**src/rtl/z80_bus_ctrl.sv**
```systemverilog
// Z80 bus-cycle controller for the T35 SBC: decodes memory/I/O cycles, drives the
// one-hot chip selects and WAIT, and owns the boot-ROM overlay enable latch.
module z80_bus_ctrl #(
  parameter logic [15:0] ROM_TOP      = 16'h0FFF,
  parameter int unsigned ROM_WAIT     = 1,
  parameter int unsigned RAM_WAIT     = 0,
  parameter int unsigned IO_TIMEOUT   = 255,
  parameter logic [7:0]  ROM_DIS_PORT = 8'hE0
) (
  input  logic        clock,
  input  logic        reset,
  input  logic [15:0] addr,
  input  logic        mreq_n,
  input  logic        iorq_n,
  input  logic        rd_n,
  input  logic        wr_n,
  input  logic        m1_n,
  input  logic        s100_rdy,
  output logic        rom_cs,
  output logic        ram_cs,
  output logic        inPortcon_cs,
  output logic        outPortcon_cs,
  output logic        wait_n,
  output logic        rom_enabled,
  output logic        timeout_err
);

  localparam int unsigned WCNT_W = 4;
  localparam int unsigned IOCNT_W = 8;

  localparam logic [1:0] S_IDLE    = 2'd0;
  localparam logic [1:0] S_COUNT   = 2'd1;
  localparam logic [1:0] S_IO_WAIT = 2'd2;
  localparam logic [1:0] S_HOLD    = 2'd3;

  localparam logic [WCNT_W-1:0]  ROM_WAIT_C = WCNT_W'(ROM_WAIT);
  localparam logic [WCNT_W-1:0]  RAM_WAIT_C = WCNT_W'(RAM_WAIT);
  localparam logic [IOCNT_W-1:0] IO_TMO_C   = IOCNT_W'(IO_TIMEOUT);

  logic [1:0]         r_state, w_state_nxt;
  logic [WCNT_W-1:0]  r_wcnt, w_wcnt_nxt;
  logic [IOCNT_W-1:0] r_iocnt, w_iocnt_nxt;
  logic               r_rom_cs, w_rom_cs_nxt;
  logic               r_ram_cs, w_ram_cs_nxt;
  logic               r_in_cs, w_in_cs_nxt;
  logic               r_out_cs, w_out_cs_nxt;
  logic               r_wait_n, w_wait_n_nxt;
  logic               r_rom_en, w_rom_en_nxt;
  logic               r_tmo, w_tmo_nxt;

  logic               w_cycle, w_released, w_inta, w_mem_rd_rom;
  logic [WCNT_W-1:0]  w_mem_wait;
  logic [IOCNT_W-1:0] w_iocnt_inc;

  assign w_cycle      = (!mreq_n || !iorq_n) && (!rd_n || !wr_n);
  assign w_released   = mreq_n && iorq_n;
  assign w_inta       = !m1_n && !iorq_n;
  assign w_mem_rd_rom = !rd_n && (addr <= ROM_TOP) && r_rom_en;
  assign w_iocnt_inc  = r_iocnt + IOCNT_W'(1);

  // Next-state and next-output decode; every registered output defaults to hold.
  always_comb begin
    w_state_nxt  = r_state;
    w_wcnt_nxt   = r_wcnt;
    w_iocnt_nxt  = r_iocnt;
    w_rom_cs_nxt = r_rom_cs;
    w_ram_cs_nxt = r_ram_cs;
    w_in_cs_nxt  = r_in_cs;
    w_out_cs_nxt = r_out_cs;
    w_wait_n_nxt = r_wait_n;
    w_rom_en_nxt = r_rom_en;
    w_tmo_nxt    = r_tmo;
    w_mem_wait   = RAM_WAIT_C;

    case (r_state)
      S_IDLE: begin
        if (w_cycle) begin
          if (w_inta) begin
            w_state_nxt = S_HOLD;
          end else if (!mreq_n) begin
            if (w_mem_rd_rom) begin
              w_rom_cs_nxt = 1'b1;
              w_mem_wait   = ROM_WAIT_C;
            end else begin
              w_ram_cs_nxt = 1'b1;
            end
            if (w_mem_wait != '0) begin
              w_state_nxt  = S_COUNT;
              w_wcnt_nxt   = w_mem_wait;
              w_wait_n_nxt = 1'b0;
            end else begin
              w_state_nxt  = S_HOLD;
            end
          end else if (!wr_n && addr[7:0] == ROM_DIS_PORT) begin
            w_rom_en_nxt = 1'b0;
            w_state_nxt  = S_HOLD;
          end else begin
            w_in_cs_nxt  = !rd_n;
            w_out_cs_nxt = rd_n;
            w_iocnt_nxt  = '0;
            w_wait_n_nxt = 1'b0;
            w_state_nxt  = S_IO_WAIT;
          end
        end
      end

      S_COUNT: begin
        if (w_released) begin
          w_rom_cs_nxt = 1'b0;
          w_ram_cs_nxt = 1'b0;
          w_wait_n_nxt = 1'b1;
          w_wcnt_nxt   = '0;
          w_state_nxt  = S_IDLE;
        end else begin
          w_wcnt_nxt = r_wcnt - WCNT_W'(1);
          if (r_wcnt == WCNT_W'(1)) begin
            w_wait_n_nxt = 1'b1;
            w_state_nxt  = S_HOLD;
          end
        end
      end

      // Ready wins over a timeout landing on the same edge.
      S_IO_WAIT: begin
        if (w_released) begin
          w_in_cs_nxt  = 1'b0;
          w_out_cs_nxt = 1'b0;
          w_wait_n_nxt = 1'b1;
          w_iocnt_nxt  = '0;
          w_state_nxt  = S_IDLE;
        end else if (s100_rdy) begin
          w_wait_n_nxt = 1'b1;
          w_state_nxt  = S_HOLD;
        end else begin
          w_iocnt_nxt = w_iocnt_inc;
          if (w_iocnt_inc == IO_TMO_C) begin
            w_tmo_nxt    = 1'b1;
            w_wait_n_nxt = 1'b1;
            w_state_nxt  = S_HOLD;
          end
        end
      end

      S_HOLD: begin
        if (w_released) begin
          w_rom_cs_nxt = 1'b0;
          w_ram_cs_nxt = 1'b0;
          w_in_cs_nxt  = 1'b0;
          w_out_cs_nxt = 1'b0;
          w_wait_n_nxt = 1'b1;
          w_wcnt_nxt   = '0;
          w_iocnt_nxt  = '0;
          w_state_nxt  = S_IDLE;
        end
      end

      default: begin
        w_rom_cs_nxt = 1'b0;
        w_ram_cs_nxt = 1'b0;
        w_in_cs_nxt  = 1'b0;
        w_out_cs_nxt = 1'b0;
        w_wait_n_nxt = 1'b1;
        w_state_nxt  = S_IDLE;
      end
    endcase
  end

  always_ff @(posedge clock) begin
    if (reset) begin
      r_state  <= S_IDLE;
      r_wcnt   <= '0;
      r_iocnt  <= '0;
      r_rom_cs <= 1'b0;
      r_ram_cs <= 1'b0;
      r_in_cs  <= 1'b0;
      r_out_cs <= 1'b0;
      r_wait_n <= 1'b1;
      r_rom_en <= 1'b1;
      r_tmo    <= 1'b0;
    end else begin
      r_state  <= w_state_nxt;
      r_wcnt   <= w_wcnt_nxt;
      r_iocnt  <= w_iocnt_nxt;
      r_rom_cs <= w_rom_cs_nxt;
      r_ram_cs <= w_ram_cs_nxt;
      r_in_cs  <= w_in_cs_nxt;
      r_out_cs <= w_out_cs_nxt;
      r_wait_n <= w_wait_n_nxt;
      r_rom_en <= w_rom_en_nxt;
      r_tmo    <= w_tmo_nxt;
    end
  end

  assign rom_cs        = r_rom_cs;
  assign ram_cs        = r_ram_cs;
  assign inPortcon_cs  = r_in_cs;
  assign outPortcon_cs = r_out_cs;
  assign wait_n        = r_wait_n;
  assign rom_enabled   = r_rom_en;
  assign timeout_err   = r_tmo;

endmodule

```
**config.mk**
```make
export PLATFORM = asap7
export DESIGN_NAME = z80_bus_ctrl
export DESIGN_NICKNAME = d
export VERILOG_FILES = /design/src/rtl/z80_bus_ctrl.sv
export SDC_FILE = /design/constraint.sdc
export NUM_CORES = 1
export LEC_CHECK = 0
export BUFFER_PORTS_ARGS = -buffer_cell BUFx4_ASAP7_75t_R
export CELL_PAD_IN_SITES_DETAIL_PLACEMENT = 1
export CELL_PAD_IN_SITES_GLOBAL_PLACEMENT = 2
export CORE_UTILIZATION = 38
export CORNER = WC
export CTS_CLUSTER_DIAMETER = 5
export DETAILED_ROUTE_END_ITERATION = 16
export GPL_TIMING_DRIVEN = 0
export PLACE_DENSITY = 0.95
export SYNTH_ARGS = -nofsm -noshare
export SYNTH_HDL_FRONTEND = slang
export SYNTH_SLANG_ARGS = --single-unit
```
**constraint.sdc**
```tcl
# times in ps, capacitances in fF
create_clock -name clock -period 1200 [get_ports clock]
set_input_delay 240 -clock clock [delete_from_list [all_inputs] [get_ports clock]]
set_output_delay 240 -clock clock [all_outputs]
set_load 3 [all_outputs]
```
==> flow_results.xml, run 1 <==
<?xml version="1.0" encoding="UTF-8"?>
<metrics>
  <group name="yosys">
    <metric name="synth_top_cells_by_count" unit="">24 x INVx1_ASAP7_75t_R, 21 x DFFHQNx1_ASAP7_75t_R, 14 x AO21x1_ASAP7_75t_R</metric>
    <metric name="synth_cell_type_count" unit="">37</metric>
    <metric name="yosys_register_bits" unit="">21</metric>
    <metric name="synthDominantCellAreaShare" unit="">0.2836</metric>
    <metric name="synth.most_common_cell" unit="">INVx1_ASAP7_75t_R</metric>
    <metric name="ys_top_cells_by_area" unit="">DFFHQNx1_ASAP7_75t_R 28%, AO21x1_ASAP7_75t_R 5.7%, AO31x2_ASAP7_75t_R 5.4%</metric>
    <metric name="syn_area_per_cell" unit="sq um">0.1213</metric>
    <metric name="synth_largest_area_cell" unit="">DFFHQNx1_ASAP7_75t_R</metric>
    <metric name="syn-num-nets" unit="">202</metric>
    <metric name="synth_seq_area_share" unit="">0.2836</metric>
    <metric name="dominantRegCellSynth" unit="">DFFHQNx1_ASAP7_75t_R</metric>
    <metric name="yosysWarnings" unit="">1</metric>
    <metric name="async_reset_ff_frac" unit="">0</metric>
    <metric name="synthesized_instance_count" unit="">178</metric>
    <metric name="netlist_area" unit="sq um">21.59</metric>
  </group>
  <group name="setup_path">
    <metric name="crit_chain" unit="">BUFx4 &gt; AND2x4 &gt; OR4x1 &gt; AOI22x1 &gt; AO31x2 &gt; OA211x2 &gt; BUFx6f</metric>
    <metric name="critPathArrivalTime" unit="ps">583</metric>
    <metric name="crit_fanout" unit="">8</metric>
    <metric name="cp.required" unit="ps">1255</metric>
    <metric name="cp_num_cells" unit="">7</metric>
    <metric name="worstSetupPathType" unit="">input pin to register</metric>
    <metric name="worst_stage_delay_on_the_critical_path" unit="ps">80</metric>
    <metric name="end_kind" unit="">register</metric>
    <metric name="critPathTopFamily" unit="">compound AO/OA/AOI/OAI gates</metric>
    <metric name="r2r_setup_slack" unit="ps">764</metric>
    <metric name="ff2ff_path_depth" unit="">7</metric>
    <metric name="timing.critical_path.buf_inv" unit="">2</metric>
    <metric name="crit_path_top_delay_cell" unit="">AOI22x1_ASAP7_75t_R</metric>
    <metric name="worst_setup_path_start_kind" unit="">input pin</metric>
  </group>
  <group name="power_and_ir_drop">
    <metric name="total_leakage_power" unit="nW">330.7</metric>
    <metric name="power.ir.vdd_worst" unit="mV">0.5147</metric>
    <metric name="power_switching_share" unit="">0.3795</metric>
    <metric name="p_per_area" unit="nW/um^2">2289</metric>
    <metric name="share_clk_of_total_power" unit="">0.131</metric>
    <metric name="switchingPower" unit="mW">0.02242</metric>
    <metric name="internal-power" unit="mW">0.03632</metric>
    <metric name="seq_power_share" unit="">0.376</metric>
    <metric name="combPwrFrac" unit="">0.494</metric>
  </group>
  <group name="cells_and_area">
    <metric name="num_antenna_cells" unit="">0</metric>
    <metric name="layout.area.seq" unit="sq um">6.124</metric>
    <metric name="num-nets-final" unit="">230</metric>
    <metric name="post_layout_nonfiller_instances" unit="">259</metric>
    <metric name="finalCoreUtilization" unit="">0.4716</metric>
    <metric name="layout-drive-gt1-share" unit="">0.4000</metric>
    <metric name="layout-area-overhead-vs-synth" unit="%">19.51</metric>
    <metric name="multiInputGateArea" unit="sq um">12.89</metric>
    <metric name="final.fill_count" unit="">388</metric>
  </group>
  <group name="clocking">
    <metric name="number_of_buffers_inserted_to_repair_setup_after_cts" unit="">0</metric>
    <metric name="insertion_delay" unit="ps">72</metric>
    <metric name="numCtsBuffers" unit="">3</metric>
    <metric name="cts_htree_levels" unit="">1</metric>
    <metric name="clkSinkCount" unit="">21</metric>
    <metric name="cts_tree" unit="">done</metric>
    <metric name="max-clock-path-buffers" unit="">2</metric>
    <metric name="cts_hold_repair.buffers" unit="">0</metric>
    <metric name="post_cts_resized" unit="">0</metric>
    <metric name="clk_pin_slew" unit="ps">59</metric>
    <metric name="clock_tree_root_buffer_cell" unit="">BUFx2_ASAP7_75t_R</metric>
  </group>
  <group name="run">
    <metric name="max_cap_viol_count" unit="">0</metric>
  </group>
  <group name="global_routing">
    <metric name="grt_start_max_net_pins" unit="">12</metric>
    <metric name="globalRouteOverflowTotal" unit="">0</metric>
    <metric name="grt_pass1_wl" unit="um">728</metric>
    <metric name="groute.usage.overall" unit="">0.06301</metric>
    <metric name="number_of_global_route_vias_before_repair" unit="">1666</metric>
  </group>
  <group name="place">
    <metric name="place.port_buffers" unit="">23</metric>
    <metric name="finalWeightedCongestion" unit="">0.4961</metric>
    <metric name="dp.final_hpwl" unit="um">358.5</metric>
    <metric name="numPlacedInstances" unit="">255</metric>
  </group>
  <group name="detailed_routing">
    <metric name="routed_via_density" unit="">6.344</metric>
    <metric name="ant_nets" unit="">0</metric>
    <metric name="wl" unit="um">441</metric>
    <metric name="1st_pass_router_iterations" unit="">3</metric>
    <metric name="initialDrtViolationCount" unit="">33</metric>
    <metric name="num_vias" unit="">1643</metric>
    <metric name="routedWlPerCell" unit="um">1.703</metric>
    <metric name="drcViolationCount" unit="">0</metric>
  </group>
  <group name="sta">
    <metric name="min_period_over_period" unit="">0.4396</metric>
    <metric name="max_slew_margin" unit="">0.5259</metric>
    <metric name="final_max_slew_viol_count" unit="">0</metric>
    <metric name="report.final.setup_viol" unit="">0</metric>
    <metric name="rsz0062_at_grt" unit="">false</metric>
    <metric name="timing.fmax" unit="MHz">1896</metric>
    <metric name="timing.final.hold_violations" unit="">0</metric>
    <metric name="skew" unit="ps">7.685</metric>
    <metric name="finalWorstPathRequiredPeriod" unit="ps">527.5</metric>
    <metric name="tns" unit="ps">0</metric>
    <metric name="tightestPinTransition" unit="ps">151.7</metric>
  </group>
  <group name="floorplan">
    <metric name="die_area" unit="sq um">90.97</metric>
    <metric name="core-area" unit="sq um">54.72</metric>
    <metric name="die-height" unit="um">9.538</metric>
    <metric name="initial_cell_density_of_the_core" unit="">0.3946</metric>
    <metric name="ios" unit="">31</metric>
    <metric name="floorplan.rows" unit="">27</metric>
    <metric name="die_width" unit="um">9.538</metric>
  </group>
  <group name="hold_path">
    <metric name="hold_crit_depth" unit="">1</metric>
    <metric name="min_path_type" unit="">register to register</metric>
  </group>
  <group name="status">
    <metric name="outcome" unit="">finished, final reports clean</metric>
  </group>
</metrics>
## area by class of cell
| class | count | area share |
|---|---|---|
| Multi-Input combinational cell | 119 | 0.4994 |
| Clock buffer | 4 | 0.01130 |
| Timing Repair Buffer | 23 | 0.09096 |
| Inverter | 26 | 0.04633 |
| Buffer | 12 | 0.05367 |
| Tap cell | 54 | 0.06102 |
| Sequential cell | 21 | 0.2373 |
## final timing paths
path	from	end
hold / removal	rom_enabled	rom_enabled
setup reg to reg	r_state[0]	r_iocnt[6]
hold reg to reg	rom_enabled	rom_enabled
setup / recovery	rd_n	r_iocnt[3]
## metrics by stage
step                total power, mW  hold WS (ps)  area, sq um  setup WS (ps)
detailed placement          0.05202         82.00        25.52          590.5
finish                      0.05907         81.77        25.81          672.5
floorplan                   0.04689         78.79        21.59          649.4
global route                0.06098         83.28        25.81          665.0
global placement            0.05181         82.40        25.52          591.9
CTS                         0.05917         82.32        25.81          672.7
## layer usage
| layer | global-route usage | wire (um) | up-vias |
|---|---|---|---|
| M1 | - | - | 680 |
| M2 | 0.1452 | 193 | 893 |
| M3 | 0.1189 | 201 | 60 |
| M4 | 0.02572 | 37 | 10 |
| M5 | 0.01727 | 9 | 0 |
| M6 | 0 | 0 | 0 |
| M7 | 0 | 0 | - |
## registers in the layout, summed over array words and instances (netlist names)
signal	count
inPortcon_cs	1
outPortcon_cs	1
timeout_err	1
rom_cs	1
wait_n	1
rom_enabled	1
r_iocnt	8
r_state	2
ram_cs	1
r_wcnt	4
## worst reg2reg max path: cells and delay by family (launching register included)
kind                   cells  stage delay [ps]
AND/OR/NAND/NOR            3              144
AO/OA/AOI/OAI              2              111
buffers and inverters      2               64
flip-flops                 1              101
## power by group through the flow
stage	logic [mW]	registers [mW]	clock network, mW
global placement	0.0289	0.0229	0
CTS	0.0292	0.0222	0.00779
global route	0.0305	0.0224	0.00817
finish	0.0292	0.0222	0.00773
detailed placement	0.0291	0.0229	0
floorplan	0.0243	0.0226	0
## placed cells by master (no fill, tap or decap), types with 2 or more instances in the layout
cell,n
INVx1_ASAP7_75t_R,24
BUFx4_ASAP7_75t_R,23
DFFHQNx1_ASAP7_75t_R,21
AO21x1_ASAP7_75t_R,14
OA21x2_ASAP7_75t_R,10
BUFx2_ASAP7_75t_R,9
OR3x1_ASAP7_75t_R,9
OR4x1_ASAP7_75t_R,8
NOR2x1_ASAP7_75t_R,8
NAND2x1_ASAP7_75t_R,8
AND3x1_ASAP7_75t_R,7
AND2x2_ASAP7_75t_R,7
OAI21x1_ASAP7_75t_R,6
OA211x2_ASAP7_75t_R,6
AOI21x1_ASAP7_75t_R,5
AO31x2_ASAP7_75t_R,5
BUFx6f_ASAP7_75t_R,4
AND4x1_ASAP7_75t_R,4
OR2x2_ASAP7_75t_R,3
AND2x4_ASAP7_75t_R,2
BUFx3_ASAP7_75t_R,2
NOR3x1_ASAP7_75t_R,2
AO32x1_ASAP7_75t_R,2
OR4x2_ASAP7_75t_R,2
## kinds of logic after synthesis
| group | count (synthesis) | share of synthesized area |
|---|---|---|
| simple gates | 65 | 0.2944 |
| compound gates | 53 | 0.2964 |
| flops | 21 | 0.2836 |
| buf+inv | 38 | 0.1195 |
| fa+ha+maj | 1 | 0.006077 |
Note: power is estimated with default switching activity, not from simulation.
==> run 2, diff against run 1 <==
--- a/config.mk
+++ b/config.mk
@@ -8,12 +8,12 @@
 export BUFFER_PORTS_ARGS = -buffer_cell BUFx4_ASAP7_75t_R
 export CELL_PAD_IN_SITES_DETAIL_PLACEMENT = 1
 export CELL_PAD_IN_SITES_GLOBAL_PLACEMENT = 2
-export CORE_UTILIZATION = 38
+export CORE_UTILIZATION = 35
 export CORNER = WC
 export CTS_CLUSTER_DIAMETER = 5
 export DETAILED_ROUTE_END_ITERATION = 16
 export GPL_TIMING_DRIVEN = 0
-export PLACE_DENSITY = 0.95
+export PLACE_DENSITY = 0.9
 export SYNTH_ARGS = -nofsm -noshare
 export SYNTH_HDL_FRONTEND = slang
 export SYNTH_SLANG_ARGS = --single-unit
==> constraint.sdc (replaced) <==
# times in ps, capacitances in fF
create_clock -name clock -period 526 [get_ports clock]
set_input_delay 105.2 -clock clock [delete_from_list [all_inputs] [get_ports clock]]
set_output_delay 105.2 -clock clock [all_outputs]
set_load 3 [all_outputs]
==> flow_results.xml, run 2 (synthesized netlist as in run 1, its figures left out) <==
<?xml version="1.0" encoding="UTF-8"?>
<metrics>
  <group name="cells_and_area">
    <metric name="num-nets-final" unit="">230</metric>
    <metric name="largest_register_ffs" unit="">8</metric>
    <metric name="largest_register" unit="">r_iocnt</metric>
    <metric name="layout-area-overhead-vs-synth" unit="%">20.39</metric>
    <metric name="top_library_cells_by_usage_in_the_layout_fill_and_taps_aside" unit="">24 x INVx1_ASAP7_75t_R, 23 x BUFx4_ASAP7_75t_R, 21 x DFFHQNx1_ASAP7_75t_R, 14 x AO21x1_ASAP7_75t_R, 10 x OA21x2_ASAP7_75t_R</metric>
    <metric name="reg_top3" unit="">r_iocnt x8, r_wcnt x4, r_state x2</metric>
    <metric name="num_antenna_cells" unit="">0</metric>
    <metric name="layout-drive-gt1-share" unit="">0.4000</metric>
    <metric name="layout.cells.most_common" unit="">INVx1_ASAP7_75t_R</metric>
  </group>
  <group name="clocking">
    <metric name="cts_tree" unit="">done</metric>
    <metric name="max-clock-path-buffers" unit="">2</metric>
    <metric name="number_of_buffers_inserted_to_repair_setup_after_cts" unit="">0</metric>
    <metric name="cts_hold_repair.buffers" unit="">0</metric>
    <metric name="insertion_delay" unit="ps">71</metric>
    <metric name="cts_htree_levels" unit="">1</metric>
    <metric name="clkSinkCount" unit="">21</metric>
    <metric name="post_cts_resized" unit="">0</metric>
    <metric name="numCtsBuffers" unit="">3</metric>
    <metric name="clock_tree_root_buffer_cell" unit="">BUFx2_ASAP7_75t_R</metric>
    <metric name="clk_pin_slew" unit="ps">62</metric>
  </group>
  <group name="detailed_routing">
    <metric name="initialDrtViolationCount" unit="">35</metric>
    <metric name="routedWlPerCell" unit="um">1.697</metric>
    <metric name="num_vias" unit="">1644</metric>
    <metric name="m3_wirelength" unit="um">195</metric>
    <metric name="detailroute.wirelength.m4" unit="um">36</metric>
    <metric name="drcViolationCount" unit="">0</metric>
    <metric name="highest_layer" unit="">M5</metric>
    <metric name="1st_pass_router_iterations" unit="">4</metric>
    <metric name="wl" unit="um">443</metric>
    <metric name="ant_nets" unit="">0</metric>
    <metric name="drt-m2-wl" unit="um">205</metric>
    <metric name="routed_via_density" unit="">6.299</metric>
  </group>
  <group name="setup_path">
    <metric name="crit_fanout" unit="">10</metric>
    <metric name="worstSetupPathType" unit="">register to register</metric>
    <metric name="cp.required" unit="ps">582</metric>
    <metric name="worst_stage_delay_on_the_critical_path" unit="ps">100</metric>
    <metric name="crit_chain" unit="">BUFx12f &gt; INVx4 &gt; OR4x1 &gt; AOI22x1 &gt; AO31x2 &gt; OA211x2 &gt; BUFx6f</metric>
    <metric name="critPathArrivalTime" unit="ps">493</metric>
    <metric name="end_kind" unit="">register</metric>
    <metric name="crit_path_top_delay_cell" unit="">DFFHQNx1_ASAP7_75t_R</metric>
    <metric name="worst_setup_path_start_kind" unit="">register</metric>
    <metric name="timing.critical_path.buf_inv" unit="">3</metric>
    <metric name="critPathTopFamily" unit="">compound AO/OA/AOI/OAI gates</metric>
  </group>
  <group name="floorplan">
    <metric name="initial_cell_density_of_the_core" unit="">0.3673</metric>
    <metric name="die_width" unit="um">9.854</metric>
    <metric name="ios" unit="">31</metric>
    <metric name="die_area" unit="sq um">97.10</metric>
    <metric name="die-height" unit="um">9.854</metric>
    <metric name="floorplan.rows" unit="">28</metric>
    <metric name="core-area" unit="sq um">58.79</metric>
  </group>
  <group name="power_and_ir_drop">
    <metric name="total_leakage_power" unit="nW">334.0</metric>
    <metric name="p_per_area" unit="nW/um^2">5365</metric>
    <metric name="power.ir.vdd_worst" unit="mV">1.248</metric>
  </group>
  <group name="sta">
    <metric name="rsz0062_at_grt" unit="">false</metric>
    <metric name="max_slew_margin" unit="">0.5155</metric>
    <metric name="final_max_slew_viol_count" unit="">0</metric>
    <metric name="skew" unit="ps">7.518</metric>
    <metric name="report.final.setup_viol" unit="">0</metric>
    <metric name="tns" unit="ps">0</metric>
    <metric name="hold-worst-slack" unit="ps">60.99</metric>
    <metric name="setup_slack" unit="ps">88.48</metric>
    <metric name="finalWorstPathRequiredPeriod" unit="ps">437.5</metric>
    <metric name="min_period_over_period" unit="">0.8318</metric>
    <metric name="tightestPinTransition" unit="ps">155.1</metric>
    <metric name="timing.fmax" unit="MHz">2286</metric>
    <metric name="timing.final.hold_violations" unit="">0</metric>
  </group>
  <group name="global_routing">
    <metric name="groute.usage.overall" unit="">0.05592</metric>
    <metric name="globalRouteOverflowTotal" unit="">0</metric>
    <metric name="number_of_global_route_vias_before_repair" unit="">1572</metric>
    <metric name="grt_pass1_wl" unit="um">718</metric>
    <metric name="grt_start_max_net_pins" unit="">13</metric>
  </group>
  <group name="status">
    <metric name="outcome" unit="">finished, final reports clean</metric>
  </group>
  <group name="place">
    <metric name="place_ws" unit="ps">46.45</metric>
    <metric name="dp.final_hpwl" unit="um">361.3</metric>
    <metric name="finalWeightedCongestion" unit="">0.4980</metric>
    <metric name="place.port_buffers" unit="">23</metric>
  </group>
  <group name="hold_path">
    <metric name="min_path_type" unit="">input pin to register</metric>
  </group>
  <group name="run">
    <metric name="max_cap_viol_count" unit="">0</metric>
  </group>
</metrics>
run 2: changes by cell type in the layout (fill, tap and decap cells not counted):
cell | before | now
BUFx10_ASAP7_75t_R | 0 | 1
BUFx2_ASAP7_75t_R | 9 | 8
run 2: final timing paths:
path	start	end	slack, ps	depth (start not counted)
worst min register to register	rom_enabled	rom_enabled	83	1
worst min-delay path	reset	inPortcon_cs	61	2
worst max-delay path	r_state[0]	r_iocnt[3]	88	7
worst max register to register	r_state[0]	r_iocnt[3]	88	7
run 2: stage by stage:
stage / cells / cell area (sq um) / util / total power, mW
final: 261 / 26.00 / 0.4422 / 0.1395
after global placement: 257 / 25.57 / 0.4350 / 0.1182
after floorplan: 178 / 21.59 / - / 0.1066
after detailed placement: 257 / 25.57 / 0.4350 / 0.1186
after global routing: 261 / 26.00 / 0.4422 / 0.1446
after CTS: 261 / 26.00 / 0.4422 / 0.1404
run 2: layout make-up:
type / instances / area (sq um)
Buffer: 12 / 1.385
Sequential cell: 21 / 6.124
Inverter: 26 / 1.196
Tap cell: 56 / 1.633
Clock buffer: 4 / 0.4228
Fill cell: 405 / 32.79
Timing Repair Buffer: 23 / 2.347
Multi-Input combinational cell: 119 / 12.89
run 2: layer usage:
layer	up-vias	GRT usage
M1	680	-
M4	4	0.02039
M7	-	0
M3	70	0.1042
M5	0	0.01344
M6	0	0
M2	890	0.1339
run 2: power breakdown:
group	total, mW	internal (mW)	switching (mW)
clock network	0.0228	0.0109	0.0119
logic	0.0662	0.0311	0.0349
registers	0.0505	0.0458	0.00465
total	0.139	0.0877	0.0515
==> run 3, diff against run 2 <==
--- a/config.mk
+++ b/config.mk
@@ -8,12 +8,12 @@
 export BUFFER_PORTS_ARGS = -buffer_cell BUFx4_ASAP7_75t_R
 export CELL_PAD_IN_SITES_DETAIL_PLACEMENT = 1
 export CELL_PAD_IN_SITES_GLOBAL_PLACEMENT = 2
-export CORE_UTILIZATION = 35
+export CORE_UTILIZATION = 32
 export CORNER = WC
 export CTS_CLUSTER_DIAMETER = 5
 export DETAILED_ROUTE_END_ITERATION = 16
 export GPL_TIMING_DRIVEN = 0
-export PLACE_DENSITY = 0.9
+export PLACE_DENSITY = 0.88
 export SYNTH_ARGS = -nofsm -noshare
 export SYNTH_HDL_FRONTEND = slang
 export SYNTH_SLANG_ARGS = --single-unit
==> constraint.sdc (replaced) <==
# times in ps, capacitances in fF
create_clock -name clock -period 380 [get_ports clock]
set_input_delay 76 -clock clock [delete_from_list [all_inputs] [get_ports clock]]
set_output_delay 76 -clock clock [all_outputs]
set_load 3 [all_outputs]
==> flow_results.xml, run 3 (synthesized netlist as in run 1, its figures left out) <==
<?xml version="1.0" encoding="UTF-8"?>
<metrics>
  <group name="detailed_routing">
    <metric name="ant_nets" unit="">0</metric>
    <metric name="num_vias" unit="">1694</metric>
    <metric name="drcViolationCount" unit="">0</metric>
    <metric name="routed_via_density" unit="">6.138</metric>
    <metric name="wl" unit="um">460</metric>
    <metric name="1st_pass_router_iterations" unit="">3</metric>
    <metric name="routedWlPerCell" unit="um">1.667</metric>
    <metric name="initialDrtViolationCount" unit="">26</metric>
  </group>
  <group name="sta">
    <metric name="finalWorstPathRequiredPeriod" unit="ps">386.0</metric>
    <metric name="final_max_slew_viol_count" unit="">0</metric>
    <metric name="max_slew_margin" unit="">0.7073</metric>
    <metric name="report.final.setup_viol" unit="">3</metric>
    <metric name="setup_slack" unit="ps">-5.993</metric>
    <metric name="min_period_over_period" unit="">1.016</metric>
    <metric name="skew" unit="ps">6.364</metric>
    <metric name="timing.final.hold_violations" unit="">0</metric>
    <metric name="tightestPinTransition" unit="ps">93.66</metric>
    <metric name="timing.fmax" unit="MHz">2591</metric>
    <metric name="tns" unit="ps">-13.23</metric>
    <metric name="rsz0062_at_grt" unit="">true</metric>
  </group>
  <group name="power_and_ir_drop">
    <metric name="p_per_area" unit="nW/um^2">7550</metric>
    <metric name="post-layout-total-power" unit="mW">0.2034</metric>
    <metric name="power.ir.vdd_worst" unit="mV">1.468</metric>
    <metric name="total_leakage_power" unit="nW">334.3</metric>
  </group>
  <group name="setup_path">
    <metric name="ff2ff_path_depth" unit="">8</metric>
    <metric name="crit_fanout" unit="">5</metric>
    <metric name="timing.critical_path.buf_inv" unit="">3</metric>
    <metric name="cp_num_cells" unit="">8</metric>
    <metric name="crit_chain" unit="">BUFx12 &gt; AND2x4 &gt; AND4x1 &gt; AOI22x1 &gt; BUFx3 &gt; BUFx3 &gt; AO21x1 &gt; AOI21x1</metric>
    <metric name="critPathTopFamily" unit="">buffers and inverters</metric>
    <metric name="end_kind" unit="">register</metric>
    <metric name="r2r_setup_slack" unit="ps">-6</metric>
    <metric name="crit_path_top_delay_cell" unit="">DFFHQNx1_ASAP7_75t_R</metric>
    <metric name="worst_stage_delay_on_the_critical_path" unit="ps">90</metric>
    <metric name="critPathArrivalTime" unit="ps">438</metric>
    <metric name="worstSetupPathType" unit="">register to register</metric>
    <metric name="cp.required" unit="ps">432</metric>
    <metric name="worst_setup_path_start_kind" unit="">register</metric>
    <metric name="crit_path_frequent_cell" unit="">BUFx3_ASAP7_75t_R</metric>
  </group>
  <group name="cells_and_area">
    <metric name="layout-area-overhead-vs-synth" unit="%">24.78</metric>
    <metric name="layout-drive-gt1-share" unit="">0.4352</metric>
    <metric name="layout.cells.most_common" unit="">INVx1_ASAP7_75t_R</metric>
    <metric name="finalCoreUtilization" unit="">0.4079</metric>
    <metric name="reg_top3" unit="">r_iocnt x8, r_wcnt x4, r_state x2</metric>
    <metric name="top_library_cells_by_usage_in_the_layout_fill_and_taps_aside" unit="">24 x INVx1_ASAP7_75t_R, 23 x BUFx4_ASAP7_75t_R, 21 x DFFHQNx1_ASAP7_75t_R, 14 x AO21x1_ASAP7_75t_R, 13 x BUFx2_ASAP7_75t_R</metric>
    <metric name="largest_register" unit="">r_iocnt</metric>
    <metric name="largest_register_ffs" unit="">8</metric>
    <metric name="num_antenna_cells" unit="">0</metric>
    <metric name="num-nets-final" unit="">241</metric>
    <metric name="post-route-cell-area" unit="sq um">26.94</metric>
    <metric name="final.fill_count" unit="">441</metric>
    <metric name="post_layout_nonfiller_instances" unit="">276</metric>
  </group>
  <group name="clocking">
    <metric name="max-clock-path-buffers" unit="">2</metric>
    <metric name="cts_htree_levels" unit="">1</metric>
    <metric name="clock_tree_root_buffer_cell" unit="">BUFx2_ASAP7_75t_R</metric>
    <metric name="numCtsBuffers" unit="">3</metric>
    <metric name="clk_pin_slew" unit="ps">59</metric>
    <metric name="insertion_delay" unit="ps">72</metric>
    <metric name="cts_hold_repair.buffers" unit="">0</metric>
    <metric name="clkSinkCount" unit="">21</metric>
    <metric name="cts_tree" unit="">done</metric>
  </group>
  <group name="place">
    <metric name="place.port_buffers" unit="">23</metric>
    <metric name="dp.final_hpwl" unit="um">353.4</metric>
    <metric name="numPlacedInstances" unit="">261</metric>
    <metric name="finalWeightedCongestion" unit="">0.5068</metric>
    <metric name="detailed_place.area" unit="sq um">25.69</metric>
  </group>
  <group name="floorplan">
    <metric name="core-area" unit="sq um">66.05</metric>
    <metric name="initial_cell_density_of_the_core" unit="">0.3269</metric>
    <metric name="die_area" unit="sq um">104.3</metric>
    <metric name="floorplan.rows" unit="">30</metric>
    <metric name="die_width" unit="um">10.21</metric>
    <metric name="die-height" unit="um">10.21</metric>
    <metric name="ios" unit="">31</metric>
  </group>
  <group name="global_routing">
    <metric name="grt_start_max_net_pins" unit="">12</metric>
    <metric name="number_of_global_route_vias_before_repair" unit="">1658</metric>
    <metric name="globalRouteOverflowTotal" unit="">0</metric>
    <metric name="groute.usage.overall" unit="">0.05840</metric>
    <metric name="grt_pass1_wl" unit="um">755</metric>
  </group>
  <group name="hold_path">
    <metric name="hold_crit_depth" unit="">2</metric>
    <metric name="min_path_type" unit="">input pin to register</metric>
  </group>
  <group name="status">
    <metric name="outcome" unit="">finished with violations</metric>
    <metric name="violations" unit="">negative setup slack</metric>
  </group>
  <group name="run">
    <metric name="max_cap_viol_count" unit="">0</metric>
  </group>
</metrics>
-- run 3: final timing paths --
kind,from,end
hold reg to reg,rom_enabled,rom_enabled
hold / removal,reset,inPortcon_cs
setup reg to reg,r_state[0],inPortcon_cs
setup / recovery,r_state[0],inPortcon_cs
-- run 3: metal layers --
metal,GRT usage,up-vias,wire (um)
M6,0,0,0
M3,0.1192,54,223
M7,0,-,0
M2,0.1282,924,201
M5,0.01376,0,9
M1,-,702,-
M4,0.02163,14,25
-- run 3: through the flow --
step / worst slack [ps] / hold WS (ps)
finish: -5.993 / 34.43
global route: -17.36 / 32.93
CTS: -13.28 / 35.59
floorplan: -12.58 / 78.79
global placement: -58.39 / 82.74
detailed placement: -58.25 / 81.79
-- run 3: area by class of cell --
cell class / instances / area (sq um) / share of cell area
multi-input combinational: 119 / 12.95 / 0.4805
clock buffer: 4 / 0.2916 / 0.01082
buffer: 6 / 0.7727 / 0.02868
timing repair buffer: 40 / 3.805 / 0.1412
tap: 60 / 1.750 / 0.06494
sequential: 21 / 6.124 / 0.2273
inverter: 26 / 1.254 / 0.04654
-- run 3: timing repair --
item                                    in CTS  in global routing
pin swaps                                   20                 10
setup buffers                               16                  2
endpoints found under the setup margin      14                 13
resized for setup                            9                  3
-- run 3: report_power, final --
part	total [mW]	leakage, nW	internal (mW)	switching [mW]
registers	0.0690	56.4	0.0633	0.00565
logic	0.110	274	0.0558	0.0535
clock network	0.0248	3.77	0.00837	0.0164
